### src/rtl/call_switchboard_pkg.sv
// rtl/call_switchboard_pkg.sv - call switchboard state encoding and shared constants
package call_pkg;

  typedef enum logic [1:0] {
    ST_IDLE    = 2'd0,
    ST_RINGING = 2'd1,
    ST_TALK    = 2'd2,
    ST_CLEANUP = 2'd3
  } call_state_t;

  // talk_cycles saturates here instead of wrapping, so billing never undercounts
  localparam logic [15:0] TALK_SAT = 16'hFFFF;

  // Width of a handset index; at least one bit even for a single handset
  function automatic int idw_of(input int n);
    return (n > 1) ? $clog2(n) : 1;
  endfunction

endpackage

### src/rtl/call_switchboard_if.sv
// rtl/call_switchboard_if.sv - handset-side and channel-side signals of the switchboard
interface call_switchboard_if import call_pkg::*; #(
  parameter int N = 4
);
  localparam int IDW = idw_of(N);

  logic [N-1:0]     req;
  logic [N*IDW-1:0] dial_id;
  logic [N-1:0]     answer;
  logic [N-1:0]     hangup;
  logic [N-1:0]     grant;
  logic [N-1:0]     ring;
  logic [N-1:0]     busy_tone;
  logic             start_call;
  logic             answer_call;
  logic             end_call;
  logic             call_active;
  logic [15:0]      talk_cycles;

  modport master (
    output req, dial_id, answer, hangup,
    input  grant, ring, busy_tone, start_call, answer_call, end_call,
    input  call_active, talk_cycles
  );

  modport slave (
    input  req, dial_id, answer, hangup,
    output grant, ring, busy_tone, start_call, answer_call, end_call,
    output call_active, talk_cycles
  );

endinterface

### src/rtl/call_switchboard_rr_arbiter.sv
// rtl/call_switchboard_rr_arbiter.sv - combinational round-robin picker for handset requests
module rr_arbiter import call_pkg::*; #(
  parameter int N   = 4,
  parameter int IDW = idw_of(N)
) (
  input  logic [N-1:0]   req,
  input  logic [IDW-1:0] ptr,
  output logic [N-1:0]   gnt,
  output logic [IDW-1:0] idx,
  output logic           valid
);

  logic [IDW-1:0] pos;

  // Scan the N positions following ptr in wrap-around order; the first requester wins
  always_comb begin
    gnt   = '0;
    idx   = '0;
    valid = 1'b0;
    pos   = '0;
    for (int k = 1; k <= N; k++) begin
      pos = IDW'((int'(ptr) + k) % N);
      if (!valid && req[pos]) begin
        valid    = 1'b1;
        idx      = pos;
        gnt[pos] = 1'b1;
      end
    end
  end

endmodule

### src/rtl/call_switchboard.sv
// rtl/call_switchboard.sv - shared-channel exchange controller; CALL_LIMIT_EN caps talk time at MAX_TALK
module call_switchboard import call_pkg::*; #(
  parameter int N_PHONES     = 4,
  parameter int RING_TIMEOUT = 10,
  parameter int MAX_TALK     = 200
) (
  input logic               clk,
  input logic               rst,
  call_switchboard_if.slave bus
);

  localparam int IDW = idw_of(N_PHONES);

  call_state_t          state_q, state_d;
  logic [IDW-1:0]       rr_ptr_q, rr_ptr_d;
  logic [IDW-1:0]       caller_q, caller_d;
  logic [IDW-1:0]       callee_q, callee_d;
  logic [15:0]          ring_cnt_q, ring_cnt_d;
  logic [15:0]          talk_q, talk_d;
  logic [N_PHONES-1:0]  grant_q, grant_d;
  logic [N_PHONES-1:0]  ring_q, ring_d;
  logic [N_PHONES-1:0]  busy_q, busy_d;
  logic                 start_q, start_d;
  logic                 answer_q, answer_d;
  logic                 end_q, end_d;
  logic                 active_q, active_d;

  logic [N_PHONES-1:0]  arb_gnt;
  logic [IDW-1:0]       arb_idx;
  logic                 arb_valid;
  logic [IDW-1:0]       dial_sel;
  logic                 callee_bad;
  logic [15:0]          talk_inc;
  logic                 limit_hit;

  rr_arbiter #(
    .N   (N_PHONES),
    .IDW (IDW)
  ) u_arb (
    .req   (bus.req),
    .ptr   (rr_ptr_q),
    .gnt   (arb_gnt),
    .idx   (arb_idx),
    .valid (arb_valid)
  );

  assign dial_sel   = bus.dial_id[int'(arb_idx)*IDW +: IDW];
  // A call cannot be placed to yourself, to a nonexistent handset, or to one that is off-hook
  assign callee_bad = (dial_sel == arb_idx) || (int'(dial_sel) >= N_PHONES) || bus.req[dial_sel];
  assign talk_inc   = (talk_q == TALK_SAT) ? talk_q : talk_q + 16'd1;

`ifdef CALL_LIMIT_EN
  assign limit_hit = (talk_inc == 16'(MAX_TALK));
`else
  logic unused_max_talk;
  assign unused_max_talk = ^16'(MAX_TALK);
  assign limit_hit       = 1'b0;
`endif

  // Next state and next value of every registered output; pulses default low
  always_comb begin
    state_d    = state_q;
    rr_ptr_d   = rr_ptr_q;
    caller_d   = caller_q;
    callee_d   = callee_q;
    ring_cnt_d = ring_cnt_q;
    talk_d     = talk_q;
    grant_d    = grant_q;
    ring_d     = ring_q;
    active_d   = active_q;
    busy_d     = '0;
    start_d    = 1'b0;
    answer_d   = 1'b0;
    end_d      = 1'b0;
    unique case (state_q)
      ST_IDLE: begin
        if (arb_valid) begin
          if (callee_bad) begin
            busy_d[arb_idx] = 1'b1;
            rr_ptr_d        = arb_idx;
          end else begin
            caller_d         = arb_idx;
            callee_d         = dial_sel;
            grant_d          = arb_gnt;
            ring_d           = '0;
            ring_d[dial_sel] = 1'b1;
            start_d          = 1'b1;
            ring_cnt_d       = '0;
            state_d          = ST_RINGING;
          end
        end
      end
      ST_RINGING: begin
        if (bus.hangup[caller_q] || ring_cnt_q == 16'(RING_TIMEOUT - 1)) begin
          end_d   = 1'b1;
          state_d = ST_CLEANUP;
        end else if (bus.answer[callee_q]) begin
          answer_d = 1'b1;
          ring_d   = '0;
          active_d = 1'b1;
          talk_d   = '0;
          state_d  = ST_TALK;
        end else begin
          ring_cnt_d = ring_cnt_q + 16'd1;
        end
      end
      ST_TALK: begin
        talk_d = talk_inc;
        if (bus.hangup[caller_q] || bus.hangup[callee_q] || limit_hit) begin
          end_d    = 1'b1;
          active_d = 1'b0;
          state_d  = ST_CLEANUP;
        end
      end
      ST_CLEANUP: begin
        grant_d  = '0;
        ring_d   = '0;
        rr_ptr_d = caller_q;
        state_d  = ST_IDLE;
      end
      default: state_d = ST_IDLE;
    endcase
  end

  // State and output registers; reset drops any call in progress without an end_call
  always_ff @(posedge clk or negedge rst) begin
    if (!rst) begin
      state_q    <= ST_IDLE;
      rr_ptr_q   <= IDW'(N_PHONES - 1);
      caller_q   <= '0;
      callee_q   <= '0;
      ring_cnt_q <= '0;
      talk_q     <= '0;
      grant_q    <= '0;
      ring_q     <= '0;
      busy_q     <= '0;
      start_q    <= 1'b0;
      answer_q   <= 1'b0;
      end_q      <= 1'b0;
      active_q   <= 1'b0;
    end else begin
      state_q    <= state_d;
      rr_ptr_q   <= rr_ptr_d;
      caller_q   <= caller_d;
      callee_q   <= callee_d;
      ring_cnt_q <= ring_cnt_d;
      talk_q     <= talk_d;
      grant_q    <= grant_d;
      ring_q     <= ring_d;
      busy_q     <= busy_d;
      start_q    <= start_d;
      answer_q   <= answer_d;
      end_q      <= end_d;
      active_q   <= active_d;
    end
  end

  assign bus.grant       = grant_q;
  assign bus.ring        = ring_q;
  assign bus.busy_tone   = busy_q;
  assign bus.start_call  = start_q;
  assign bus.answer_call = answer_q;
  assign bus.end_call    = end_q;
  assign bus.call_active = active_q;
  assign bus.talk_cycles = talk_q;

endmodule

### src/flat_wrapper.sv
// flat-port wrapper written by rule: the top's interface ports become plain ports
module call_switchboard_flat import call_pkg::*;
#(
  parameter int N_PHONES     = 4,
  parameter int RING_TIMEOUT = 10,
  parameter int MAX_TALK     = 200
)
  (clk, rst, bus_req, bus_dial_id, bus_answer, bus_hangup, bus_grant, bus_ring, bus_busy_tone, bus_start_call, bus_answer_call, bus_end_call, bus_call_active, bus_talk_cycles);
  call_switchboard_if #(.N((4))) bus_i ();
  input logic clk;
  input logic rst;
  input wire logic [$bits(bus_i.req)-1:0] bus_req;
  input wire logic [$bits(bus_i.dial_id)-1:0] bus_dial_id;
  input wire logic [$bits(bus_i.answer)-1:0] bus_answer;
  input wire logic [$bits(bus_i.hangup)-1:0] bus_hangup;
  output wire logic [$bits(bus_i.grant)-1:0] bus_grant;
  output wire logic [$bits(bus_i.ring)-1:0] bus_ring;
  output wire logic [$bits(bus_i.busy_tone)-1:0] bus_busy_tone;
  output wire logic [$bits(bus_i.start_call)-1:0] bus_start_call;
  output wire logic [$bits(bus_i.answer_call)-1:0] bus_answer_call;
  output wire logic [$bits(bus_i.end_call)-1:0] bus_end_call;
  output wire logic [$bits(bus_i.call_active)-1:0] bus_call_active;
  output wire logic [$bits(bus_i.talk_cycles)-1:0] bus_talk_cycles;
  assign bus_i.req = bus_req;
  assign bus_i.dial_id = bus_dial_id;
  assign bus_i.answer = bus_answer;
  assign bus_i.hangup = bus_hangup;
  assign bus_grant = bus_i.grant;
  assign bus_ring = bus_i.ring;
  assign bus_busy_tone = bus_i.busy_tone;
  assign bus_start_call = bus_i.start_call;
  assign bus_answer_call = bus_i.answer_call;
  assign bus_end_call = bus_i.end_call;
  assign bus_call_active = bus_i.call_active;
  assign bus_talk_cycles = bus_i.talk_cycles;
  call_switchboard #(.N_PHONES(N_PHONES), .RING_TIMEOUT(RING_TIMEOUT), .MAX_TALK(MAX_TALK)) u_core (.clk(clk), .rst(rst), .bus(bus_i));
endmodule
### config.mk
export PLATFORM = asap7
export DESIGN_NAME = call_switchboard_flat
export DESIGN_NICKNAME = d
export VERILOG_FILES = /design/src/rtl/call_switchboard_pkg.sv /design/src/rtl/call_switchboard_if.sv /design/src/rtl/call_switchboard_rr_arbiter.sv /design/src/rtl/call_switchboard.sv /design/src/flat_wrapper.sv
export SDC_FILE = /design/constraint.sdc
export NUM_CORES = 1
export LEC_CHECK = 0
export ABC_AREA = 1
export BUFFER_PORTS_ARGS = -buffer_cell BUFx2_ASAP7_75t_R
export CAP_MARGIN = 0
export CORE_AREA = 1 1 15.3 12.7
export CORNER = TC
export DETAILED_ROUTE_END_ITERATION = 16
export DIE_AREA = 0 0 16.3 13.7
export GPL_TIMING_DRIVEN = 1
export SLEW_MARGIN = 30
export SYNTH_ARGS = -nofsm -noshare
export SYNTH_HDL_FRONTEND = slang
export SYNTH_SLANG_ARGS = --single-unit
### constraint.sdc
# times in ps, capacitances in fF
create_clock -name clk -period 740 [get_ports clk]
set_input_delay 185 -clock clk [delete_from_list [all_inputs] [get_ports clk]]
set_output_delay 185 -clock clk [all_outputs]
set_load 1 [all_outputs]
==> results of run 1 <==
layout by cell type, fill, tap and decap left out, drive strengths merged:
master	instances
DFFASRHQN	56
AND2	15
AO21	22
INV	101
OA21	17
OR2	5
AOI21	21
AND3	32
AND5	2
OAI21	55
NOR2	54
TIEHI	56
XOR2	2
NOR3	8
XNOR2	2
BUF	66
NAND3	28
NAND2	71
AND4	3
OAI22	4
OR3	5
registers in the layout, summed over array words and instances, names as in the netlist:
| signal | flops |
|---|---|
| u_core.ring_cnt_q | 16 |
| u_core.bus.start_call | 1 |
| u_core.bus.busy_tone | 4 |
| u_core.state_q | 2 |
| u_core.bus.call_active | 1 |
| u_core.caller_q | 2 |
| u_core.bus.talk_cycles | 16 |
| u_core.bus.answer_call | 1 |
| u_core.bus.ring | 4 |
| u_core.rr_ptr_q | 2 |
| u_core.bus.grant | 4 |
| u_core.callee_q | 2 |
| u_core.bus.end_call | 1 |
where the power goes:
part	internal, mW	switching, mW
clock network	0.0199	0.0284
logic	0.180	0.366
registers	0.111	0.0333
total	0.311	0.428
cell type report:
| class | instances | area share, % |
|---|---|---|
| tie cells | 56 | 3.38 |
| multi-input cells | 346 | 50.3 |
| inverters | 100 | 6.22 |
| well taps | 86 | 3.46 |
| clock inverters | 1 | 0.101 |
| repair buffers | 59 | 6.14 |
| flip-flops and latches | 56 | 29.3 |
| clock buffers | 7 | 1.09 |
how the worst max path moves through the flow:
stage	slack (ps)	to	cells after the start
6_report	99	u_core.ring_cnt_q[1]$_DFFE_PN0P_	17
5_1_grt	68	u_core.ring_cnt_q[9]$_DFFE_PN0P_	17
4_1_cts	102	u_core.ring_cnt_q[4]$_DFFE_PN0P_	17
3_5_place_dp	45	u_core.ring_cnt_q[1]$_DFFE_PN0P_	18
3_3_place_gp	61	u_core.ring_cnt_q[5]$_DFFE_PN0P_	18
2_1_floorplan	160	u_core.caller_q[1]$_DFFE_PN0P_	18
cells by family (layout without fill, tap and decap cells):
kind of cell              after synthesis  count (layout)  synth area share [%]
buffers and inverters                 118             167                  9.90
other                                   1              56                0.0683
xor gates and xnor gates                4               4                  1.00
AOI/OAI and AO/OA                     119             119                  20.5
DFF                                    56              56                  33.1
and+or+nand+nor                       223             223                  35.4
layer usage:
| metal | vias to the layer above | part of all wire [%] |
|---|---|---|
| M1 | 1801 | - |
| M2 | 2552 | 41 |
| M3 | 155 | 50 |
| M4 | 35 | 6.0 |
| M5 | 0 | 2.3 |
| M6 | 0 | 0 |
| M7 | - | 0 |
per-stage QoR:
stage / power [mW] / instance area [um^2] / util (%) / hold WS, ps
after floorplan: 0.642 / 66.5 / - / 54.0
after global placement: 0.691 / 71.6 / 43.3 / 55.3
after detailed placement: 0.696 / 71.6 / 43.3 / 55.6
after CTS: 0.744 / 72.4 / 43.8 / 55.2
final: 0.739 / 72.4 / 43.8 / 55.7
after global routing: 0.779 / 72.4 / 43.8 / 57.4
worst max-delay path, stage by stage (launching register included):
cell                     delay (ps)
DFFASRHQNx1_ASAP7_75t_R         132
INVx4_ASAP7_75t_R                35
NAND2x1_ASAP7_75t_R              25
NAND2x1_ASAP7_75t_R              16
NAND2x1_ASAP7_75t_R              24
OAI21x1_ASAP7_75t_R              23
AOI21x1_ASAP7_75t_R              48
NOR2x2_ASAP7_75t_R               57
NAND2x1_ASAP7_75t_R              31
AOI21x1_ASAP7_75t_R              21
NOR2x1_ASAP7_75t_R               22
AOI21x1_ASAP7_75t_R              19
NOR2x1_ASAP7_75t_R               20
NAND2x2_ASAP7_75t_R              18
AOI21x1_ASAP7_75t_R              44
BUFx6f_ASAP7_75t_R               44
NAND3x1_ASAP7_75t_R              16
NAND2x1_ASAP7_75t_R              13
==> metrics.md, run 1 <==
| Metric | Value |
|---|---|
| Vias/cell | 6.39 |
| Fill cell count | about 920 |
| Register area | approximately 21 um^2 |
| Critical path class | reg2reg |
| Die Y-Extent | 13.7 um |
| M2 demand-to-capacity share in global routing | ~16% |
| M4 usage | 1.64% |
| Pin slew with the least headroom to its limit | 193 ps |
| Worst Hold End | u_core.bus.talk_cycles[11]$_DFFE_PN0P_ |
| Syn Area/Cell | ~0.12 um^2 |
| Final Hold Viols | 0 |
| Leakage component of the power | slightly below 50 nW |
| Starting DRC count in detailed routing | 100 |
| Share of post-route cells with drive strength above 1 | 19.4% |
| Aggregate global-route resource usage | about 6.8% |
| Origin of the worst setup path | u_core.rr_ptr_q[0]$_DFFE_PN1P_ |
| Post-synthesis cell type with the largest combined area | DFFASRHQNx1_ASAP7_75t_R |
| Via total after detailed routing | approximately 4500 |
| Final global-route overflow total | 0 |
| Status | finished clean |
| GR peak layer | M2 |
| Worst IR Drop VDD | 0.00301 V |
| Routability congestion estimate from global placement | 0.545 |
| Share of async-settable or async-resettable flops after synthesis | 100% |
| Die area | around 220 um^2 |
| Post-route minimum period | approximately 640 ps |
| Cell depth of the worst hold path | 1 |
| Antenna Diode Count | 0 |
| Final #Nets | between 600 and 700 |
| Largest cells by area after synthesis | DFFASRHQNx1_ASAP7_75t_R, OAI21x1_ASAP7_75t_R, NAND2x1_ASAP7_75t_R |
| M3 layer usage reported by global route | about 14% |
| Worst Slack Setup Final | 99.2 ps |
| Quantity of hold-fixing buffers added after cts | 0 |
| Setup repair after global routing missed its margin | no |
| Initial Util | approximately two fifths |
| M2 Routed Length | 493 um |
| Number of I/O pins | 54 |
| Number of cells in the finished layout apart from fillers | approximately 710 |
| Setup slack, reg-to-reg | roughly 99 ps |
| Buffer type at the clock tree root | BUFx4_ASAP7_75t_R |
| Clock insertion delay at the later pin of the skew report | 61 ps |
| Final antenna-violating net count | 0 |
| Total clock buffers created by CTS | 5 |
| Clock tree from TritonCTS | done |
| Post-Place Cells | approximately 700 |
| Worst hold path startpoint | u_core.bus.talk_cycles[11]$_DFFE_PN0P_ |
| # H-tree levels | 2 |
| Worst-case reg-to-reg path depth | 17 |
| M4 Routed Length | 72 um |
| Count of max-cap constraint violations | 0 |
| DP Worst Slack | between 40 and 50 ps |
| Max Clock Skew | 4.19 ps |
| Synth Register Bits | 56 |
| Floorplan core area | about 170 um^2 |
| Portion of the post-synthesis area used by sequential elements | around a third |
| Required time of the worst setup path | 783 ps |
| Most used standard cell by instance count after synthesis | INVx1_ASAP7_75t_R |
| Global-route wire length before repair | about 2000 um |
| Upper clock frequency limit | roughly 1.6 GHz |
| Worst-path maximum fanout | 16 |
| Power density over the cells | around 10000 mW/mm^2 |
| M3 routed wirelength | slightly above 600 um |
| Number of global-route vias before repair | roughly 4300 |
| Quantity of gates resized following cts | 0 |
| Standard-cell row count | 43 |
| CTS clk-pin slew, worst paths | 29 ps |
| Critical register-to-register path endpoint | u_core.ring_cnt_q[1]$_DFFE_PN0P_ |
| Number of buffers between clock root and the deepest sink | 2 |
| Total of endpoints with negative setup slack in the final report | 0 |
| Category of the worst setup path launch point | flop |
| Post-CTS setup buffer count | 0 |
| Pin count of the biggest net entering global routing | 38 |
| Top post-synthesis cells by count | INVx1_ASAP7_75t_R, NAND2x1_ASAP7_75t_R, DFFASRHQNx1_ASAP7_75t_R |
| Hold Path Class | reg2reg |
| Detailed placer's ending HPWL | 934 um |
| Max-Slew Margin vs Limit | about two fifths |
| Initial DRT Pass Iterations | 3 |
| Ys flop type | DFFASRHQNx1_ASAP7_75t_R |
| Cells after synthesis | between 500 and 600 |
| RR Startpoint | u_core.rr_ptr_q[0]$_DFFE_PN1P_ |
| Port-buffer cells | 53 |
| Number of remaining DRC errors | 0 |
| Worst path arrival time | ~700 ps |
| Wire per inst | roughly 1.7 um |
| Endpoint kind of the worst setup timing path | flop |
| Max-slew violation count | 0 |
| Cell variety after synth | 28 |
| Area grow syn2layout | 13.1% |
| CTS sink cnt | 56 |
| Combined area of the multi-input logic cells | about 36 um^2 |
| Tcrit/Tclk final | around 87% |
| Routed wire length | roughly 1200 um |
| Total negative slack | 0 ps |
| Post-Syn Area | approximately 64 um^2 |
| Share of the synthesized area in the top cell type | around a third |
| Number of warnings reported in the yosys synthesis log | 1 |
| Die X | about 16 um |
Power figures use the tool's default switching activity.
==> run 2, diff against run 1 <==
--- a/config.mk
+++ b/config.mk
@@ -6,12 +6,12 @@
 export NUM_CORES = 1
 export LEC_CHECK = 0
 export ABC_AREA = 1
-export BUFFER_PORTS_ARGS = -buffer_cell BUFx2_ASAP7_75t_R
 export CAP_MARGIN = 0
 export CORE_AREA = 1 1 15.3 12.7
 export CORNER = TC
 export DETAILED_ROUTE_END_ITERATION = 16
 export DIE_AREA = 0 0 16.3 13.7
+export DONT_BUFFER_PORTS = 1
 export GPL_TIMING_DRIVEN = 1
 export SLEW_MARGIN = 30
 export SYNTH_ARGS = -nofsm -noshare
==> metrics.md, run 2 (synthesized netlist as in run 1, its figures left out) <==
| Metric | Value |
|---|---|
| Status | finished clean (unchanged) |
| Clock insertion delay at the later pin of the skew report | 62 ps (was 61 ps) |
| Setup repair after global routing missed its margin | no (unchanged) |
| Die area | 223 um^2 (unchanged) |
| Tcrit/Tclk final | 81.1% (was 86.6%) |
| Via total after detailed routing | 4244 (was 4543) |
| Quantity of hold-fixing buffers added after cts | 0 (unchanged) |
| Category of the worst setup path launch point | input pin (was flop) |
| Vias/cell | 6.46 (was 6.39) |
| Max Clock Skew | 5.22 ps (was 4.19 ps) |
| Standard-cell row count | 43 (unchanged) |
| Starting DRC count in detailed routing | 97 (was 100) |
| Detailed placer's ending HPWL | 904 um (was 934 um) |
| Required time of the worst setup path | 781 ps (was 783 ps) |
| Endpoint kind of the worst setup timing path | flop (unchanged) |
| M2 demand-to-capacity share in global routing | 15.5% (was 16.2%) |
| Final #Nets | 592 (was 646) |
| Hold Path Class | reg2reg (unchanged) |
| Number of buffers between clock root and the deepest sink | 2 (unchanged) |
| Clock tree from TritonCTS | done (unchanged) |
| Number of remaining DRC errors | 0 (unchanged) |
| M3 layer usage reported by global route | 12.5% (was 13.6%) |
| Wire per inst | 1.79 um (was 1.69 um) |
| Final global-route overflow total | 0 (unchanged) |
| Initial Util | 38.7% (unchanged) |
| Pin slew with the least headroom to its limit | 197 ps (was 193 ps) |
| Floorplan core area | 166 um^2 (unchanged) |
| Initial DRT Pass Iterations | 2 (was 3) |
| Quantity of gates resized following cts | 0 (unchanged) |
| CTS sink cnt | 56 (unchanged) |
| Worst-path maximum fanout | 21 (was 16) |
| Critical-path cell list | INVx1, NAND2x1, NAND2x1, NAND2x1, NOR2x1, AOI21x1, NOR2x1, NOR2x2, NAND2x1, INVx1, OAI21x1, NAND2x2, AOI21x1, NOR2x1, NAND2x2, AOI21x1, BUFx3, NAND2x1, AOI21x1 (was INVx4, NAND2x1, NAND2x1, NAND2x1, OAI21x1, AOI21x1, NOR2x2, NAND2x1, AOI21x1, NOR2x1, AOI21x1, NOR2x1, NAND2x2, AOI21x1, BUFx6f, NAND3x1, NAND2x1) |
| Count of max-cap constraint violations | 0 (unchanged) |
| Most used cells in the layout excluding fill and tap cells | INVx1_ASAP7_75t_R, NAND2x1_ASAP7_75t_R, DFFASRHQNx1_ASAP7_75t_R, TIEHIx1_ASAP7_75t_R, OAI21x1_ASAP7_75t_R (unchanged) |
| Die Y-Extent | 13.7 um (unchanged) |
| Aggregate global-route resource usage | 6.53% (was 6.79%) |
| Die X | 16.3 um (unchanged) |
| M4 usage | 1.93% (was 1.64%) |
| Post-CTS setup buffer count | 0 (unchanged) |
| Final Hold Viols | 0 (unchanged) |
| Max-Slew Margin vs Limit | 38.3% (was 39.8%) |
| Global-route wire length before repair | 1920 um (was 2020 um) |
| Total clock buffers created by CTS | 5 (unchanged) |
| Final antenna-violating net count | 0 (unchanged) |
| Slowest stage cell on the critical path | BUFx3_ASAP7_75t_R (was DFFASRHQNx1_ASAP7_75t_R) |
| Routability congestion estimate from global placement | 0.551 (was 0.545) |
| Number of global-route vias before repair | 3999 (was 4278) |
| Leading cell type in the layout, fill and taps excluded | INVx1_ASAP7_75t_R (unchanged) |
| Number of I/O pins | 54 (unchanged) |
| GR peak layer | M2 (unchanged) |
| Largest stage delay, worst path | 53 ps (was 132 ps) |
| Pin count of the biggest net entering global routing | 57 (was 38) |
| Upper clock frequency limit | 1.67 GHz (was 1.56 GHz) |
| Post-route minimum period | 600 ps (was 641 ps) |
| Total of endpoints with negative setup slack in the final report | 0 (unchanged) |
| # H-tree levels | 2 (unchanged) |
| Buffer type at the clock tree root | BUFx4_ASAP7_75t_R (unchanged) |
| CTS clk-pin slew, worst paths | 29 ps (about the same) |
| Area grow syn2layout | 6.83% (was 13.1%) |
| Max-slew violation count | 0 (unchanged) |
| Antenna Diode Count | 0 (unchanged) |
| Port-buffer cells | 0 (was 53) |
| Worst path arrival time | 642 ps (was 684 ps) |
| Share of post-route cells with drive strength above 1 | 11.7% (was 19.4%) |
| Crit-path most repeated cell | NAND2x1_ASAP7_75t_R (unchanged) |
| Routed wire length | 1180 um (was 1200 um) |
| Total negative slack | 0 ps (unchanged) |
| Critical path class | in2reg (was reg2reg) |
run 2: stage by stage:
step / setup WS [ps] / std cells / area, um^2 / hold WS (ps) / utilization (%)
after CTS: 141 / 657 / 68.4 / 55.2 / 41.3
after global placement: 82.2 / 649 / 67.6 / 55.3 / 40.8
after global routing: 121 / 657 / 68.4 / 56.4 / 41.3
after detailed placement: 70.0 / 649 / 67.6 / 56.2 / 40.8
after floorplan: 160 / 576 / 66.5 / 54.0 / -
final: 140 / 657 / 68.4 / 54.8 / 41.3
run 2: path summary, 6_finish.rpt:
path	cells after the start	end	from	slack, ps
min	1	u_core.bus.talk_cycles[11]$_DFFE_PN0P_	u_core.bus.talk_cycles[11]$_DFFE_PN0P_	55
max	19	u_core.state_q[1]$_DFFE_PN0P_	bus_req[2]	140
max in group asynchronous	0	u_core.rr_ptr_q[1]$_DFFE_PN1P_	rst	594
max reg2reg	19	u_core.state_q[1]$_DFFE_PN0P_	u_core.rr_ptr_q[0]$_DFFE_PN1P_	148
min in group asynchronous	0	u_core.bus.talk_cycles[6]$_DFFE_PN0P_	rst	95
min reg2reg	1	u_core.bus.talk_cycles[11]$_DFFE_PN0P_	u_core.bus.talk_cycles[11]$_DFFE_PN0P_	55
run 2: worst max-delay path, delay by kind of cell:
kind,cells,cell delay (ps)
compound gates,5,89
buf+inv,3,81
simple gates,11,278
run 2: area by class of cell:
cell class,count,area (um^2)
sequential,56,21.2
tap,86,2.51
fill,835,97.1
tie,56,2.45
timing repair buffer,5,0.437
multi-input combinational,346,36.5
inverter,100,4.51
clock buffer,7,0.787
clock inverter,1,0.0729
run 2: metal layers:
layer | wire length, um | vias up
M1 | - | 1693
M2 | 485 | 2339
M3 | 560 | 174
M4 | 82 | 38
M5 | 46 | 0
M6 | 0 | 0
M7 | 0 | -
Power of run 2 is not shown: default switching activity piles up to over one toggle a cycle in this logic, so the estimate is an artifact.
==> run 3, diff against run 2 <==
--- a/config.mk
+++ b/config.mk
@@ -5,12 +5,12 @@
 export SDC_FILE = /design/constraint.sdc
 export NUM_CORES = 1
 export LEC_CHECK = 0
-export ABC_AREA = 1
+export ABC_AREA = 0
 export CAP_MARGIN = 0
-export CORE_AREA = 1 1 15.3 12.7
+export CORE_AREA = 1 1 14.1 11.7
 export CORNER = TC
 export DETAILED_ROUTE_END_ITERATION = 16
-export DIE_AREA = 0 0 16.3 13.7
+export DIE_AREA = 0 0 15.1 12.7
 export DONT_BUFFER_PORTS = 1
 export GPL_TIMING_DRIVEN = 1
 export SLEW_MARGIN = 30
==> constraint.sdc (replaced) <==
# times in ps, capacitances in fF
create_clock -name clk -period 530 [get_ports clk]
set_input_delay 132.5 -clock clk [delete_from_list [all_inputs] [get_ports clk]]
set_output_delay 132.5 -clock clk [all_outputs]
set_load 1 [all_outputs]
==> metrics.md, run 3 <==
| Metric | Value |
|---|---|
| Setup repair after global routing missed its margin | no (unchanged) |
| Leakage component of the power | between 30 and 40 nW |
| Pin slew with the least headroom to its limit | 122 ps (was 197 ps) |
| PnR Total Power | just under 600 uW |
| CTS clk-pin slew, worst paths | 30 ps (was 29 ps) |
| Standard-cell row count | 39 (was 43) |
| Aggregate global-route resource usage | 7.12% (was 6.53%) |
| Max-Slew Margin vs Limit | 62.0% (was 38.3%) |
| Final global-route overflow total | 0 (unchanged) |
| Synth Register Bits | 56 (unchanged) |
| Initial Util | 39.3% (was 38.7%) |
| Most used standard cell by instance count after synthesis | INVx1_ASAP7_75t_R (unchanged) |
| Max-slew violation count | 0 (unchanged) |
| Final Hold Viols | 0 (unchanged) |
| Largest cells by area after synthesis | DFFASRHQNx1_ASAP7_75t_R, AO21x1_ASAP7_75t_R, INVx1_ASAP7_75t_R (was DFFASRHQNx1_ASAP7_75t_R, OAI21x1_ASAP7_75t_R, NAND2x1_ASAP7_75t_R) |
| Number of remaining DRC errors | 0 (unchanged) |
| CTS sink cnt | 56 (unchanged) |
| Worst-path maximum fanout | 14 (was 21) |
| Cell variety after synth | 37 (was 28) |
| Quantity of gates resized following cts | 0 (unchanged) |
| Post-Syn Area | 54.1 um^2 (was 64.1 um^2) |
| Syn Area/Cell | 0.129 um^2 (was 0.123 um^2) |
| Share of the synthesized area in the top cell type | 39.3% (was 33.1%) |
| Category of cells accounting for the largest share of critical-path delay | simple AND/OR/NAND/NOR gates (unchanged) |
| Category of the worst setup path launch point | flop (was input pin) |
| Worst IR Drop VDD | between 0.002 and 0.0025 V |
| Port-buffer cells | 0 (unchanged) |
| Upper clock frequency limit | 2.10 GHz |
| Required time of the worst setup path | 576 ps (was 781 ps) |
| Floorplan core area | 138 um^2 (was 166 um^2) |
| Quantity of hold-fixing buffers added after cts | 0 (unchanged) |
| Worst path arrival time | 522 ps (was 642 ps) |
| Final #Nets | 493 (was 592) |
| Max Clock Skew | 4.81 ps (was 5.22 ps) |
| Tcrit/Tclk final | 89.8% |
| Area grow syn2layout | 8.63% (was 6.83%) |
| Clock insertion delay at the later pin of the skew report | 61 ps (was 62 ps) |
| Antenna Diode Count | 0 (unchanged) |
| Cells after synthesis | 420 (was 521) |
| Vias/cell | 7.42 (was 6.46) |
| Crit-path most repeated cell | OR4x1_ASAP7_75t_R (was NAND2x1_ASAP7_75t_R) |
| Number of warnings reported in the yosys synthesis log | 1 (unchanged) |
| Die Y-Extent | 12.7 um (was 13.7 um) |
| Most used cells in the layout excluding fill and tap cells | INVx1_ASAP7_75t_R, DFFASRHQNx1_ASAP7_75t_R, TIEHIx1_ASAP7_75t_R (was INVx1_ASAP7_75t_R, NAND2x1_ASAP7_75t_R, DFFASRHQNx1_ASAP7_75t_R, TIEHIx1_ASAP7_75t_R, OAI21x1_ASAP7_75t_R) |
| Buffer type at the clock tree root | BUFx4_ASAP7_75t_R (unchanged) |
| Leading cell type in the layout, fill and taps excluded | INVx1_ASAP7_75t_R (unchanged) |
| Hold Path Class | in2async (was reg2reg) |
| Total clock buffers created by CTS | 5 (unchanged) |
| Detailed placer's ending HPWL | 835 um (was 904 um) |
| # H-tree levels | 2 (unchanged) |
| Endpoint kind of the worst setup timing path | flop (unchanged) |
| Global-route wire length before repair | 1770 um (was 1920 um) |
| Clock tree from TritonCTS | done (unchanged) |
| Final antenna-violating net count | 0 (unchanged) |
| Critical-path cell list | OR4x1, OR5x1, OR4x1, OR4x1, OR3x1, NAND2x2, AND2x4, AO21x1, AO32x1 (was INVx1, NAND2x1, NAND2x1, NAND2x1, NOR2x1, AOI21x1, NOR2x1, NOR2x2, NAND2x1, INVx1, OAI21x1, NAND2x2, AOI21x1, NOR2x1, NAND2x2, AOI21x1, BUFx3, NAND2x1, AOI21x1) |
| Number of global-route vias before repair | 3594 (was 3999) |
| Initial DRT Pass Iterations | 4 (was 2) |
| Pin count of the biggest net entering global routing | 57 (unchanged) |
| Post-CTS setup buffer count | 0 (unchanged) |
| Number of buffers between clock root and the deepest sink | 2 (unchanged) |
| Total negative slack | 0 ps (unchanged) |
| Post-synthesis cell type with the largest combined area | DFFASRHQNx1_ASAP7_75t_R (unchanged) |
| Top post-synthesis cells by count | INVx1_ASAP7_75t_R, DFFASRHQNx1_ASAP7_75t_R, AO21x1_ASAP7_75t_R (was INVx1_ASAP7_75t_R, NAND2x1_ASAP7_75t_R, DFFASRHQNx1_ASAP7_75t_R) |
| Die X | 15.1 um (was 16.3 um) |
| Power density over the cells | approximately 10000 mW/mm^2 |
| Status | finished clean (unchanged) |
| Fill cell count | 732 (was 835) |
| Wire per inst | 2.01 um (was 1.79 um) |
| Count of max-cap constraint violations | 0 (unchanged) |
| Share of async-settable or async-resettable flops after synthesis | 100% (unchanged) |
| Number of I/O pins | 54 (unchanged) |
| Via total after detailed routing | 4083 (was 4244) |
| Total of endpoints with negative setup slack in the final report | 0 (unchanged) |
| Share of post-route cells with drive strength above 1 | 15.7% (was 11.7%) |
| Routed wire length | 1110 um (was 1180 um) |
| Ys flop type | DFFASRHQNx1_ASAP7_75t_R (unchanged) |
| Routability congestion estimate from global placement | 0.545 (was 0.551) |
| Combined area of the multi-input logic cells | 28.3 um^2 (was 36.5 um^2) |
| Starting DRC count in detailed routing | 85 (was 97) |
| Slowest stage cell on the critical path | DFFASRHQNx1_ASAP7_75t_R (was BUFx3_ASAP7_75t_R) |
| Post-route minimum period | approximately 480 ps |
| Fin util | 42.7% (was 41.3%) |
| Register area | 21.2 um^2 (unchanged) |
| Portion of the post-synthesis area used by sequential elements | 39.3% (was 33.1%) |
| Die area | 192 um^2 (was 223 um^2) |
| Largest stage delay, worst path | 74 ps (was 53 ps) |
| Number of buffer and inverter stages on the critical path | 0 (was 3) |
| Critical path class | reg2reg (was in2reg) |
==> run 3: cell type report <==
type,count,share of cell area [%]
clock buffer,7,1.46
multi-input combinational,277,48.2
clock inverter,1,0.124
tap,78,3.87
tie,56,4.17
sequential,56,36.1
timing repair buffer,6,0.894
inverter,69,5.16
==> run 3: layer usage <==
layer | up-vias | wire (um) | track usage, %
M1 | 1523 | - | -
M2 | 2262 | 428 | 16.5
M3 | 264 | 513 | 13.3
M4 | 34 | 130 | 3.06
M5 | 0 | 33 | 2.31
M6 | 0 | 0 | 0
M7 | - | 0 | 0
==> run 3: final timing paths <==
| check | startpoint | endpoint | slack [ps] | cells after the start |
|---|---|---|---|---|
| min in group clk | u_core.bus.ring[1]$_DFFE_PN0P_ | u_core.bus.ring[1]$_DFFE_PN0P_ | 57 | 1 |
| setup reg to reg | u_core.bus.talk_cycles[3]$_DFFE_PN0P_ | u_core.bus.talk_cycles[2]$_DFFE_PN0P_ | 54 | 9 |
| setup / recovery | u_core.bus.talk_cycles[3]$_DFFE_PN0P_ | u_core.bus.talk_cycles[2]$_DFFE_PN0P_ | 54 | 9 |
| max in group asynchronous | rst | u_core.rr_ptr_q[1]$_DFFE_PN1P_ | 442 | 0 |
| hold / removal | rst | u_core.ring_cnt_q[11]$_DFFE_PN0P_ | 46 | 0 |
| hold reg to reg | u_core.bus.ring[1]$_DFFE_PN0P_ | u_core.bus.ring[1]$_DFFE_PN0P_ | 57 | 1 |
==> run 3: through the flow <==
stage / setup slack [ps] / hold WS (ps) / cell area [um^2] / cells
floorplan: 27.4 / 54.8 / 56.5 / 475
global placement: 34.9 / 57.6 / 57.8 / 542
detailed placement: 29.3 / 57.5 / 57.8 / 542
CTS: 55.6 / 42.4 / 58.7 / 550
global route: 41.4 / 41.7 / 58.7 / 550
finish: 54.3 / 46.2 / 58.7 / 550
==> run 3: power breakdown <==
part / total [mW] / leakage (nW) / switching, mW / internal (mW)
combinational: 0.338 / 28.8 / 0.195 / 0.143
sequential: 0.170 / 8.44 / 0.0350 / 0.135
clock: 0.0701 / 1.15 / 0.0395 / 0.0306
==> run 3: cells by family (layout without fill, tap and decap cells) <==
| kind of cell | count (synthesis) | count (layout) | share of synthesized area (%) |
|---|---|---|---|
| and+or+nand+nor | 158 | 158 | 27.3 |
| AOI/OAI and AO/OA | 119 | 119 | 25.0 |
| buffers and inverters | 86 | 83 | 8.33 |
| DFF | 56 | 56 | 39.3 |
| other | 1 | 56 | 0.0809 |
==> run 3: worst reg2reg max path, stage by stage (launching register included) <==
cell and delay [ps]:
DFFASRHQNx1_ASAP7_75t_R 74, OR4x1_ASAP7_75t_R 56, OR5x1_ASAP7_75t_R 66, OR4x1_ASAP7_75t_R 52, OR4x1_ASAP7_75t_R 57, OR3x1_ASAP7_75t_R 45
NAND2x2_ASAP7_75t_R 24, AND2x4_ASAP7_75t_R 39, AO21x1_ASAP7_75t_R 22, AO32x1_ASAP7_75t_R 26
